**src/rtl/eq_pkg.sv**
```systemverilog
// Shared types and helpers for the equivalence-check sequencer.
package eq_pkg;

  // Sequencer states.
  typedef enum logic [1:0] {
    IDLE,
    RUN,
    DRAIN,
    DONE
  } st_t;

  // Default Fibonacci tap mask for a 14-bit LFSR (taps 14,5,3,1).
  localparam logic [13:0] DEF_LFSR_TAPS = 14'h2015;

  // One Fibonacci step: shift left, feed parity of tapped bits into bit 0.
  // Callers truncate the result to their own width.
  function automatic logic [31:0] lfsr_next(input logic [31:0] cur, input logic [31:0] taps);
    return (cur << 1) | {31'd0, ^(cur & taps)};
  endfunction

endpackage

```
**src/rtl/eq_vec_gen.sv**
```systemverilog
// Vector generator: counting or LFSR sequence, loaded at run start and stepped per vector.
module eq_vec_gen
  import eq_pkg::*;
#(
  parameter int unsigned     IN_W = 14,
  parameter logic [IN_W-1:0] TAPS = IN_W'(DEF_LFSR_TAPS)
) (
  input  logic            clk,
  input  logic            rst,
  input  logic            i_load,
  input  logic            i_step,
  input  logic            i_mode,
  input  logic [IN_W-1:0] i_seed,
  output logic [IN_W-1:0] o_vec
);

  logic [IN_W-1:0] r_vec;
  logic            r_mode;
  logic [IN_W-1:0] w_lfsr;
  logic [IN_W-1:0] w_one;

  assign w_one  = {{(IN_W-1){1'b0}}, 1'b1};
  assign w_lfsr = IN_W'(lfsr_next(32'(r_vec), 32'(TAPS)));
  assign o_vec  = r_vec;

  // Load latches the mode for the whole run; a zero seed would lock the LFSR, so use 1.
  always_ff @(posedge clk or posedge rst) begin
    if (rst) begin
      r_vec  <= '0;
      r_mode <= 1'b0;
    end else if (i_load) begin
      r_mode <= i_mode;
      if (!i_mode)            r_vec <= '0;
      else if (i_seed == '0)  r_vec <= w_one;
      else                    r_vec <= i_seed;
    end else if (i_step) begin
      r_vec <= r_mode ? w_lfsr : r_vec + w_one;
    end
  end

endmodule

```
**src/rtl/eq_check_sequencer.sv**
```systemverilog
// Drives a shared vector into DUT and golden netlists, compares their outputs,
// counts mismatches (saturating) and captures the first failing vector.
module eq_check_sequencer
  import eq_pkg::*;
#(
  parameter int unsigned     IN_W      = 14,
  parameter int unsigned     OUT_W     = 8,
  parameter int unsigned     CNT_W     = 16,
  parameter int unsigned     LAT       = 0,
  parameter logic [IN_W-1:0] LFSR_TAPS = IN_W'(DEF_LFSR_TAPS)
) (
  input  logic             clk,
  input  logic             rst,
  input  logic             start,
  input  logic             abort,
  input  logic             mode,
  input  logic [IN_W-1:0]  seed,
  input  logic [IN_W:0]    num_vec,
  output logic [IN_W-1:0]  vec_o,
  output logic             vec_valid,
  input  logic [OUT_W-1:0] dut_o,
  input  logic [OUT_W-1:0] gold_o,
  output logic             busy,
  output logic             done,
  output logic             pass,
  output logic [CNT_W-1:0] mism_cnt,
  output logic             ff_valid,
  output logic [IN_W-1:0]  ff_vec,
  output logic [OUT_W-1:0] ff_diff
);

  st_t              r_state;
  logic [IN_W:0]    r_remain;
  logic             r_vec_valid;
  logic             r_busy;
  logic             r_done;
  logic             r_pass;
  logic [CNT_W-1:0] r_mism;
  logic             r_ff_valid;
  logic [IN_W-1:0]  r_ff_vec;
  logic [OUT_W-1:0] r_ff_diff;

  logic             w_idle_like;
  logic             w_active;
  logic             w_flush;
  logic             w_load;
  logic             w_step;
  logic [IN_W-1:0]  w_gen_vec;
  logic             w_cmp_valid;
  logic [IN_W-1:0]  w_cmp_vec;
  logic             w_pipe_busy;
  logic             w_miscompare;

  assign w_idle_like  = (r_state == IDLE) || (r_state == DONE);
  assign w_active     = (r_state == RUN) || (r_state == DRAIN);
  assign w_flush      = abort && w_active;
  assign w_load       = start && w_idle_like && (num_vec != '0);
  assign w_step       = (r_state == RUN) && !abort && (r_remain != {{IN_W{1'b0}}, 1'b1});
  assign w_miscompare = w_cmp_valid && (dut_o != gold_o);

  eq_vec_gen #(
    .IN_W (IN_W),
    .TAPS (LFSR_TAPS)
  ) u_gen (
    .clk    (clk),
    .rst    (rst),
    .i_load (w_load),
    .i_step (w_step),
    .i_mode (mode),
    .i_seed (seed),
    .o_vec  (w_gen_vec)
  );

  // Tag pipeline: {valid, vector} delayed LAT cycles to line up with the netlist outputs.
  if (LAT == 0) begin : g_nolat
    assign w_cmp_valid = r_vec_valid;
    assign w_cmp_vec   = w_gen_vec;
    assign w_pipe_busy = 1'b0;
  end else begin : g_lat
    logic [LAT-1:0]  r_pv;
    logic [IN_W-1:0] r_pvec [LAT];

    // Shift tags each cycle; abort drops every in-flight valid bit.
    always_ff @(posedge clk or posedge rst) begin
      if (rst) begin
        r_pv <= '0;
        for (int i = 0; i < LAT; i++) r_pvec[i] <= '0;
      end else begin
        r_pv[0]   <= r_vec_valid && !w_flush;
        r_pvec[0] <= w_gen_vec;
        for (int i = 1; i < LAT; i++) begin
          r_pv[i]   <= r_pv[i-1] && !w_flush;
          r_pvec[i] <= r_pvec[i-1];
        end
      end
    end

    assign w_cmp_valid = r_pv[LAT-1];
    assign w_cmp_vec   = r_pvec[LAT-1];
    assign w_pipe_busy = |r_pv;
  end

  // Control FSM plus compare/result registers; a start clears results after any compare.
  always_ff @(posedge clk or posedge rst) begin
    if (rst) begin
      r_state     <= IDLE;
      r_remain    <= '0;
      r_vec_valid <= 1'b0;
      r_busy      <= 1'b0;
      r_done      <= 1'b0;
      r_pass      <= 1'b0;
      r_mism      <= '0;
      r_ff_valid  <= 1'b0;
      r_ff_vec    <= '0;
      r_ff_diff   <= '0;
    end else begin
      // The compare still counts on the abort edge.
      if (w_miscompare) begin
        if (r_mism != '1) r_mism <= r_mism + {{(CNT_W-1){1'b0}}, 1'b1};
        if (!r_ff_valid) begin
          r_ff_valid <= 1'b1;
          r_ff_vec   <= w_cmp_vec;
          r_ff_diff  <= dut_o ^ gold_o;
        end
      end

      unique case (r_state)
        IDLE, DONE: begin
          if (start) begin
            r_mism     <= '0;
            r_ff_valid <= 1'b0;
            r_ff_vec   <= '0;
            r_ff_diff  <= '0;
            if (num_vec != '0) begin
              r_state     <= RUN;
              r_remain    <= num_vec;
              r_vec_valid <= 1'b1;
              r_busy      <= 1'b1;
              r_done      <= 1'b0;
              r_pass      <= 1'b0;
            end else begin
              r_state <= DONE;
              r_done  <= 1'b1;
              r_pass  <= 1'b1;
            end
          end
        end
        RUN: begin
          if (abort) begin
            r_state     <= IDLE;
            r_vec_valid <= 1'b0;
            r_busy      <= 1'b0;
          end else if (r_remain == {{IN_W{1'b0}}, 1'b1}) begin
            r_state     <= DRAIN;
            r_vec_valid <= 1'b0;
          end else begin
            r_remain <= r_remain - {{IN_W{1'b0}}, 1'b1};
          end
        end
        DRAIN: begin
          if (abort) begin
            r_state <= IDLE;
            r_busy  <= 1'b0;
          end else if (!w_pipe_busy) begin
            // Pipeline empty: the last compare happened on an earlier edge.
            r_state <= DONE;
            r_busy  <= 1'b0;
            r_done  <= 1'b1;
            r_pass  <= (r_mism == '0);
          end
        end
        default: r_state <= IDLE;
      endcase
    end
  end

  assign vec_o     = w_gen_vec;
  assign vec_valid = r_vec_valid;
  assign busy      = r_busy;
  assign done      = r_done;
  assign pass      = r_pass;
  assign mism_cnt  = r_mism;
  assign ff_valid  = r_ff_valid;
  assign ff_vec    = r_ff_vec;
  assign ff_diff   = r_ff_diff;

endmodule

```
**config.mk**
```make
export PLATFORM = ihp-sg13g2
export DESIGN_NAME = eq_check_sequencer
export DESIGN_NICKNAME = d
export VERILOG_FILES = /design/src/rtl/eq_pkg.sv /design/src/rtl/eq_vec_gen.sv /design/src/rtl/eq_check_sequencer.sv
export SDC_FILE = /design/constraint.sdc
export NUM_CORES = 1
export LEC_CHECK = 0
export BUFFER_PORTS_ARGS = -buffer_cell sg13g2_buf_2
export CAP_MARGIN = 20
export CORE_ASPECT_RATIO = 0.8
export CORE_MARGIN = 20
export CORE_UTILIZATION = 50
export DETAILED_ROUTE_END_ITERATION = 8
export PLACE_DENSITY = 0.76
export SYNTH_ARGS = -nofsm -noshare
export SYNTH_HDL_FRONTEND = slang
export SYNTH_SLANG_ARGS = --single-unit
```
**constraint.sdc**
```tcl
create_clock -name clk -period 1.6 [get_ports clk]
set_input_delay 0.08 -clock clk [delete_from_list [all_inputs] [get_ports clk]]
set_output_delay 0.08 -clock clk [all_outputs]
set_load 0.01 [all_outputs]
```
Yosys cells after proc, flatten, opt, wreduce, memory -nomap -nowiden:

Index checks and enable logic that the tools add are counted.

* input port bits: 50
* register bits after elaboration: 75
* word-level logic and storage cells: 96
* output and inout port bits: 57

* eq/ne operators: 14
* reductions and logical operators: 21
* bitwise gates (word level): 2
* multiplexer cells: 44
* add/sub/neg operators: 3

Operator list (number)
* 14-bit two-way mux: 9
* 16-bit two-way mux: 4
* 15-bit two-way mux: 4
* 8-bit two-way mux: 4
* 32-bit XOR reduction: 1
* 15-bit one-hot mux with 2 select lines: 1
* 16-bit by 1-bit adder with 16-bit output (second input constant): 1
* 16-bit zero test: 1
* 16-bit != test (second input constant): 1
* 15-bit by 1-bit equality test with 1-bit output (second input constant): 1
* 15-bit by 1-bit != test with 1-bit output (second input constant): 1
* 15-bit nonzero test: 1
* 15-bit by 1-bit subtractor with 15-bit output (second input constant): 1
* 14-bit by 1-bit adder with 14-bit output (second input constant): 1
* 14-bit zero test: 1
* 14-bit by 1-bit bitwise OR with 14-bit output: 1
* 1-bit two-way mux: 12
* 2-bit != test (second input constant): 6
* 2-bit two-way mux: 5
* 8-bit != test: 1
* 8-bit bitwise XOR: 1
* 1-bit one-hot mux with 2 select lines: 3
* 2-bit one-hot mux with 3 select lines: 1
* 3-bit AND reduction: 2
* 13 further kinds: 20

Depth between registers and ports, before layout:

Gate-level depths: netlist of run 1.

* depth after elaboration: 5
* gate-level depth with buffers: 9
* mapped depth without buffers: 6

Modules after synthesis:

From an unflattened synthesis of run 1, not the netlist that was laid out.

* cell total of the unflattened synthesis: 590
* area total of the unflattened synthesis: 8611.9 um2

By module, submodules not included
* eq_check_sequencer: times used 1, cells each 422, area each 6402.4 um2, seq. area each 2939.3 um2
* eq_vec_gen: times used 1, cells each 168, area each 2209.5 um2, seq. area each 734.8 um2

Least setup slack after synthesis of run 1:

Ideal clock, no wire load.

* path kind: register to register
* start: register u_gen.r_vec[4], in the netlist u_gen.o_vec[4]
* end: register u_gen.r_vec[12], in the netlist u_gen.o_vec[12]
* library setup time: 0.132 ns
* required time: 1.468 ns
* buffers on the path: 1
* data arrival time: 1.117 ns
* setup slack: 0.351 ns
* stages on the path, launching flop included: 8
* period minus slack after synthesis: 1.249 ns
* cell sequence: dfrbpq_1 -> buf_8 -> nand4_1 -> nor4_2 -> and4_2 -> nand3_1 -> a22oi_1 -> a221oi_1

* cells in the longest elaborated chain, start to end: 4

Ends and longest elaborated chain
* start, declared: RTL line eq_vec_gen.sv:17 `logic [IN_W-1:0] r_vec;`
* start signal, assigned: RTL line eq_vec_gen.sv:34 `else if (i_seed == '0) r_vec <= w_one;`
* start signal, assigned: RTL line eq_vec_gen.sv:35 `else r_vec <= i_seed;`
* start signal, assigned: RTL line eq_vec_gen.sv:37 `r_vec <= r_mode ? w_lfsr : r_vec + w_one;`
* 14-bit by 1-bit adder with 14-bit output: RTL line eq_vec_gen.sv:37
* 14-bit two-way mux: RTL line eq_vec_gen.sv:37
* 14-bit two-way mux: RTL line eq_vec_gen.sv:36 `end else if (i_step) begin`
* 14-bit two-way mux: RTL line eq_vec_gen.sv:31 `end else if (i_load) begin`

Every way passes these cells. The select of a mux whose other input is x is not followed.
A chain may end at the register's enable or synchronous reset.

Final worst setup path of run 1:

* start: register r_state[0]
* end: register u_gen.r_vec[12], in the netlist u_gen.o_vec[12]

* cells in the longest elaborated chain, start to end: 5
* elaborated cells on any way between the ends: 10
* those cells by class: eq/ne (2); mux (1); reduce/logical (7)

Ends and longest elaborated chain
* start, declared: RTL line eq_check_sequencer.sv:32 `st_t r_state;`
* start signal, assigned: RTL line eq_check_sequencer.sv:106 `r_state <= IDLE;`
* start signal, assigned: RTL line eq_check_sequencer.sv:135 `r_state <= RUN;`
* start signal, assigned: RTL line eq_check_sequencer.sv:142 `r_state <= DONE;`
* 2-bit equality test or 2-bit zero test (tied branches): RTL line eq_check_sequencer.sv:54 `assign w_idle_like = (r_state == IDLE) || (r_state == DONE);`
* 1-bit logical OR: RTL line eq_check_sequencer.sv:54
* 1-bit logical AND (2 in series): RTL line eq_check_sequencer.sv:57 `assign w_load = start && w_idle_like && (num_vec != '0);`
* 14-bit two-way mux or 2-bit nonzero test (tied branches)

Several ways; a longest one is shown, not always the timed one.

==> summary.md, run 1 <==
| Metric | Value |
|---|---|
| Worst-skew pair later-pin latency | `0.30 ns` |
| Global-route wire length before repair | `29,500 um` |
| Setup CP Type | `flip-flop to flip-flop` |
| Final Critical Period | `1.51 ns` |
| Hold path cells | `3` |
| Most used routing layer in global routing | `Metal2` |
| IO Pins | `107` |
| Reg2reg path depth | `6` |
| Metal2 GRT Util | `23.4%` |
| CTS tree | `built` |
| Final period utilization | `94.3%` |
| Metal3 Track Usage GR | `14.3%` |
| Reg clk slew, reported paths | `0.03 ns` |
| Clock buffer count from CTS | `17` |
| Final Wtd Congestion | `0.584` |
| Yosys warnings | `1` |
| Clock power share | `24.9%` |
| Grt total ovfl | `0` |
| Die area | `0.0276 mm^2` |
| Grt Metal4 use | `0.294%` |
| Tap cells | `0` |
| Max VDD drop | `15.5 mV` |
| Most common cell in the netlist | `dfrbpq_1` |
| Internal power | `6.00 mW` |
| TritonRoute pass-1 iters | `4` |
| Antenna Nets Post-Route | `0` |
| Initial DRC count | `332` |
| Sw frac | `30.1%` |
| Post-synthesis xor/xnor area fraction | `2.01%` |
| Initial antenna violation count | `0` |
| Fin area | `0.00984 mm^2` |
| H-tree depth | `4` |
| Initial Util | `51.6%` |
| Largest family of logic cells by synthesized area | `simple AND/OR/NAND/NOR gates` |
| Flop pwr share | `45.3%` |
| Root Buffer | `buf_8` |
| Via/cell ratio | `6.60` |
| Port Buffer Count | `106` |
| Hold Path End | `r_remain[1]` |
| PostCTS Resize Cnt | `0` |
| Synth Instances | `524` |
| Die W | `181 um` |
| Layout area overhead | `24.1%` |
| Pwr dens | `872 mW/mm^2` |
| Multiplexer area fraction after synthesis | `0.687%` |
| Failing checks | `max-fanout violations` |
| FF+latch count, synth | `75` |
| Antenna Cells | `0` |
| Setup Skew | `0.0121 ns` |
| RR Endpoint | `u_gen.o_vec[12]` |
| Placed instance area | `0.00891 mm^2` |
| Final WS setup | `0.0905 ns` |
| Synth top cells by count | `dfrbpq_1 (75), nand2_1 (63), a21oi_1 (54)` |
| RSZ-0062 raised after global routing | `no` |
| Slew Limit Fails | `0` |
| Top-area cell type share of the netlist area | `46.4%` |
| Maximum clock rate | `662 MHz` |
| Slew HR | `88.1%` |
| CP Cell Sequence | `nor2b_1 > nand2b_1 > a21oi_2 > buf_1 > nand2b_1 > a221oi_1` |
| Hold Vio Cnt, Final | `0` |
| Final setup fails | `0` |
| Final-stage net count | `727` |
| Compound-Gate Fraction of Synth Area | `16.5%` |
| Net Switching | `2.58 mW` |
| Post-Layout Cell Count | `680` |
| Flop-to-flop setup slack | `0.09 ns` |
| Hold WC Path Type | `input port to flip-flop` |
| Placed cells | `648` |
| Share of layout cells above drive strength 1 | `21.2%` |
| Max-cap violations | `0` |
| Syn_nets | `574` |
| Worst path most repeated cell | `nand2b_1` |
| Pre-CTS setup slack | `0.133 ns` |
| Vias in the first global route | `4,425` |
| Largest area contributor in the netlist | `dfrbpq_1` |
| Placed wire-length estimate | `14,700 um` |
| Power Total | `8.58 mW` |
| Startpoint types | `flip-flop` |
| Fraction of the mapped netlist area in simple logic gates | `27.7%` |
| Mapped Avg Cell Area | `15.1 um^2` |
| Biggest cell delay along the critical path | `0.27 ns` |
| Synth area leaders | `dfrbpq_1 (46%), a21oi_1 (6.2%), o21ai_1 (6.1%), nand2_1 (5.8%), nor2_1 (4.1%)` |
| Row Count | `29` |
| Slew @ Worst Pin | `0.299 ns` |
| WL per Instance | `28.0 um` |
| CP endpoint kind | `flip-flop` |
| Vias | `4,486` |
| CTS max path bufs | `2` |
| Area of the core | `0.0154 mm^2` |
| Max-fanout violation count | `1` |
| Register area share after synthesis | `46.4%` |
| Leakage power | `414 nW` |
| RR Startpoint | `r_state[0]` |
| Chip height | `153 um` |
| Crit-path max FO | `8` |
| HP Start | `num_vec[1]` |
| WL final | `19,100 um` |
| Clock sink total | `75` |
| CP max-delay cell | `nor2b_1` |
| DRC | `0` |
| CP required | `1.74 ns` |
| Setup TNS | `0 ns` |
| Worst EP arrival | `1.65 ns` |
| Run status | `complete, but fails checks` |
| Comb power frac | `29.8%` |
| WP buf/inv | `1` |
| Main synth FF type | `dfrbpq_1` |
| Critical path's top delay family | `simple AND/OR/NAND/NOR gates` |
| Post-synthesis cell type count | `36` |
| GRT Overall Usage | `9.21%` |
| Largest net degree at the start of global routing | `17` |
| Mapped Area | `0.00793 mm^2` |
==> tightest hold or removal path, delay by kind of cell <==
kind / cells / cell delay (ns)
buffers and inverters: 1 / 0.06
AOI/OAI and AO/OA: 2 / 0.12
==> routing by layer <==
metal,up-vias,wire length [um]
Metal1,2215,-
Metal5,-,0
Metal2,2114,9810
Metal3,157,8420
Metal4,0,817
==> worst max-delay path by stage <==
| stage | cells past startpoint | slack, ns | startpoint | to |
|---|---|---|---|---|
| global placement | 7 | 0.18 | r_remain[7] | r_remain[8] |
| CTS | 7 | 0.11 | r_remain[7] | r_remain[9] |
| floorplan | 1 | 0.008 | rst | busy |
| detailed placement | 7 | 0.13 | r_remain[7] | r_remain[9] |
| global route | 6 | 0.02 | r_state[0] | u_gen.o_vec[12] |
| finish | 6 | 0.09 | r_state[0] | u_gen.o_vec[12] |
==> power groups by stage <==
| stage | Combinational [mW] | Clock [mW] | Sequential, mW |
|---|---|---|---|
| 2_1_floorplan | 1.65 | 0 | 3.86 |
| 3_3_place_gp | 2.46 | 0 | 3.87 |
| 3_5_place_dp | 2.49 | 0 | 3.90 |
| 4_1_cts | 2.54 | 2.15 | 3.88 |
| 5_1_grt | 2.82 | 2.23 | 3.94 |
| 6_report | 2.56 | 2.14 | 3.89 |
==> layout by cell type, fill, tap and decap left out, drive strengths merged, types with 3 or more instances in the layout <==
master / synthesis / layout
buf: 39 / 181
and4: 8 / 8
and2: 13 / 13
xor2: 8 / 8
mux2: 3 / 3
nand2: 64 / 64
a21oi: 56 / 56
o21ai: 53 / 53
xnor2: 3 / 3
nor2b: 3 / 3
nand4: 10 / 10
dlygate4sd3: 0 / 9
a22oi: 15 / 15
and3: 8 / 8
a221oi: 5 / 5
dfrbpq: 75 / 75
nor2: 49 / 49
nand3: 20 / 20
nand2b: 8 / 8
nor4: 16 / 16
nor3: 36 / 36
inv: 20 / 25
a21o: 6 / 6
==> sequential cells by signal, summed over array words and instances, names as in the netlist <==
| name | cells |
|---|---|
| ff_valid | 1 |
| r_remain | 15 |
| ff_diff | 8 |
| ff_vec | 14 |
| r_state | 2 |
| mism_cnt | 16 |
| pass | 1 |
| vec_valid | 1 |
| u_gen.r_mode | 1 |
| u_gen.o_vec | 14 |
| done | 1 |
| busy | 1 |
==> timing repair <==
| item | CTS | global route |
|---|---|---|
| endpoints found under the hold margin | 9 | 0 |
| endpoints found under the setup margin | 0 | 1 |
| setup buffers | 0 | 1 |
| hold buffers | 9 | 0 |
==> metrics by stage <==
step                      utilization, %  hold WS [ns]
after detailed placement            58.0         0.254
after floorplan                        -         0.165
after CTS                           64.0     0.0000418
after global placement              58.0         0.255
after global routing                64.0       0.00965
final                               64.0        0.0122
==> cell families (layout without fill, tap and decap cells) <==
logic type | count (synthesis) | count (layout)
AO/OA/AOI/OAI | 135 | 135
AND/OR/NAND/NOR | 241 | 241
XOR/XNOR | 11 | 11
buffers and inverters | 59 | 215
flip-flops | 75 | 75
multiplexers | 3 | 3
==> area by class of cell <==
class / instances / area, um^2
timing repair buffer: 173 / 1550
fill: 777 / 5520
clock inverter: 5 / 27.2
clock buffer: 17 / 749
multi-input combinational: 390 / 3720
inverter: 20 / 111
sequential: 75 / 3670
No activity file was read; power rests on OpenSTA's default activity.
==> run 2: changes to the inputs <==
CORE_UTILIZATION = 51   (was 50)
PLACE_DENSITY = 0.77   (was 0.76)
SYNTH_HIERARCHICAL = 1   (was not set)
==> run 2 against run 1 <==
  * The run still ends with max-fanout violations unresolved
  * Die area up 4.9%
  * Area after synthesis up 8.7%
  * Combinational power up 21%
  * Synthesized cell count up 13%
  * Maximum frequency up 0.16%
  * Clock-buffer cell count unchanged
  * Largest power group unchanged
==> summary.md, run 2 <==
| Metric | Value |
|---|---|
| WP buf/inv | `3` |
| Critical path's top delay family | `simple AND/OR/NAND/NOR gates` |
| Slew @ Worst Pin | `0.367 ns` |
| IO Pins | `107` |
| GRT Overall Usage | `9.72%` |
| Final-stage net count | `806` |
| Hold slack | `0.0172 ns` |
| Fraction of the mapped netlist area in simple logic gates | `28.2%` |
| CTS max path bufs | `2` |
| Levels on crit path | `8` |
| CP endpoint kind | `flip-flop` |
| Final Critical Period | `1.51 ns` |
| Multiplexer area fraction after synthesis | `0.843%` |
| Compound-Gate Fraction of Synth Area | `18.9%` |
| Tap cells | `0` |
| DRC | `0` |
| Chip height | `156 um` |
| Mapped Area | `0.00861 mm^2` |
| Flop pwr share | `43.5%` |
| Initial DRC count | `419` |
| Net Switching | `2.99 mW` |
| Clock sink total | `75` |
| Worst path most repeated cell | `a21o_1` |
| Layout area overhead | `23.4%` |
| Largest family of logic cells by synthesized area | `simple AND/OR/NAND/NOR gates` |
| Vias in the first global route | `5,058` |
| Setup crit end | `r_remain[11]` |
| Startpoint types | `flip-flop` |
| Setup Skew | `0.00616 ns` |
| H-tree depth | `4` |
| Worst EP arrival | `1.68 ns` |
| Die W | `185 um` |
| Maximum clock rate | `664 MHz` |
| Flop-to-flop setup slack | `0.09 ns` |
| Max-fanout violation count | `1` |
| Largest area contributor in the netlist | `dfrbpq_1` |
| Post-synthesis cell type count | `36` |
| Most used routing layer in global routing | `Metal2` |
| WL final | `21,000 um` |
| Final Wtd Congestion | `0.528` |
| Antenna Nets Post-Route | `0` |
| Initial antenna violation count | `0` |
| Setup CP Type | `flip-flop to flip-flop` |
| Reg clk slew, reported paths | `0.03 ns` |
| Power Total | `9.28 mW` |
| Final setup fails | `0` |
| Mapped Avg Cell Area | `14.6 um^2` |
| Register area share after synthesis | `42.7%` |
| Multi-input logic area | `0.00430 mm^2` |
| Share of layout cells above drive strength 1 | `18.7%` |
| Slew HR | `85.4%` |
| CP max-delay cell | `or4_1` |
| Synth top cells by count | `dfrbpq_1 (75), o21ai_1 (67), a21oi_1 (50)` |
| Clock power share | `23.2%` |
| Hold Vio Cnt, Final | `0` |
| Yosys warnings | `4` |
| Pwr dens | `873 mW/mm^2` |
| Max FFs per register | `16` |
| Grt total ovfl | `0` |
| Biggest cell delay along the critical path | `0.26 ns` |
| Worst-skew pair later-pin latency | `0.29 ns` |
| Pre-CTS setup slack | `-0.00591 ns` |
| Run status | `complete, but fails checks` |
| FF+latch count, synth | `75` |
| Synth area leaders | `dfrbpq_1 (43%), o21ai_1 (7.1%), a21oi_1 (5.3%), nand3_1 (5.0%), nand4_1 (3.8%)` |
| Row Count | `30` |
| Placed wire-length estimate | `16,400 um` |
| CP required | `1.77 ns` |
| Global-route wire length before repair | `32,900 um` |
| Largest net degree at the start of global routing | `17` |
| Internal power | `6.28 mW` |
| Core Util, Final | `64.6%` |
| RR Endpoint | `r_remain[11]` |
| Metal3 Track Usage GR | `14.4%` |
| Port Buffer Count | `106` |
| Crit-path max FO | `7` |
| Root Buffer | `buf_8` |
| Layout fillers | `850` |
| Post-synthesis xor/xnor area fraction | `1.85%` |
| Most frequent cells in the layout | `buf_2 (111), dfrbpq_1 (75), buf_1 (72)` |
| Syn_nets | `640` |
| Final WS setup | `0.0929 ns` |
| Max VDD drop | `10.9 mV` |
| Synth Instances | `590` |
| Top-area cell type share of the netlist area | `42.7%` |
| Vias | `5,194` |
| CTS tree | `built` |
| Comb power frac | `33.3%` |
| Initial Util | `52.4%` |
| Via/cell ratio | `6.84` |
| Clock buffer count from CTS | `17` |
| Crit. Startpoint | `r_remain[8]` |
| Setup TNS | `0 ns` |
| TritonRoute pass-1 iters | `4` |
| WL per Instance | `27.7 um` |
| Most common cell in the netlist | `dfrbpq_1` |
| FF+latch area | `0.00367 mm^2` |
| Area of the core | `0.0164 mm^2` |
| Max-cap violations | `0` |
| Die area | `0.0289 mm^2` |
| Commonest non-fill, non-tap cell in the layout | `buf_2` |
| Antenna Cells | `0` |
| Main synth FF type | `dfrbpq_1` |
| Grt Metal4 use | `0.348%` |
| Leakage power | `430 nW` |
| Failing checks | `max-fanout violations` |
| Final period utilization | `94.2%` |
| Slew Limit Fails | `0` |
| Metal2 GRT Util | `25.6%` |
| CP Cell Sequence | `or4_1 > nor4_2 > a21o_1 > inv_4 > buf_1 > buf_2 > o21ai_1 > a21o_1` |
| Sw frac | `32.3%` |
| Hold path cells | `3` |
| Hold WC Path Type | `input port to flip-flop` |
| RR Startpoint | `r_remain[8]` |
| Reg2reg path depth | `8` |
run 2: cell count changes after synthesis, moves of 14 or more:
cell / previous run / this run
nand3_1: 20 / 47
o21ai_1: 53 / 67
inv_1: 19 / 41
nor2_1: 45 / 22
nand2_1: 63 / 39
nand4_1: 10 / 30
run 2: metrics by stage:
step | std cells | cell area (um^2)
after floorplan | 590 | 8620
after global placement | 729 | 9740
after detailed placement | 729 | 9740
after CTS | 755 | 10600
after global routing | 759 | 10600
final | 759 | 10600
run 2: timing repair:
item	CTS	global route
gates resized for setup	0	4
setup buffers	0	4
endpoints found under the hold margin	4	0
endpoints found under the setup margin	0	12
hold buffers	4	0
run 2: cell families after synthesis:
kind of cell | Yosys count
xor+xnor | 11
flops | 75
simple gates | 250
mux | 4
buf+inv | 85
compound gates | 165
run 2: per-layer routing:
layer	share of wire, %	vias to the layer above	wire, um
Metal1	-	2547	-
Metal2	51	2406	10700
Metal3	43	239	8980
Metal4	6.1	2	1280
Metal5	0.10	-	22
run 2: worst reg2reg max path, stage by stage, from the launching register on:
cell	delay, ns
dfrbpq_1	0.20
or4_1	0.26
nor4_2	0.19
a21o_1	0.19
inv_4	0.05
buf_1	0.13
buf_2	0.15
o21ai_1	0.10
a21o_1	0.13
run 2: area by class of cell:
class	count	share of cell area, %
Clock buffer	17	7.05
Clock inverter	5	0.256
Inverter	43	2.27
Multi-Input combinational cell	430	40.5
Sequential cell	75	34.6
Timing Repair Buffer	189	15.4
run 2: how the worst min path moves through the flow:
| stage | end | slack [ns] | start |
|---|---|---|---|
| after floorplan | u_gen/o_vec[2] | 0.18 | seed[2] |
| after global placement | u_gen/o_vec[2] | 0.26 | seed[2] |
| after detailed placement | u_gen/o_vec[2] | 0.26 | seed[2] |
| after CTS | u_gen/o_vec[4] | 0.006 | seed[4] |
| after global routing | u_gen/o_vec[4] | 0.007 | seed[4] |
| final | u_gen/o_vec[0] | 0.02 | seed[0] |
run 2: power by group through the flow:
stage          logic [mW]  registers, mW  clock network (mW)
5_1_grt              3.41           4.10                2.24
6_report             3.09           4.04                2.15
4_1_cts              3.04           4.03                2.17
3_3_place_gp         2.92           4.03                   0
2_1_floorplan        1.92           4.00                   0
3_5_place_dp         3.02           4.05                   0
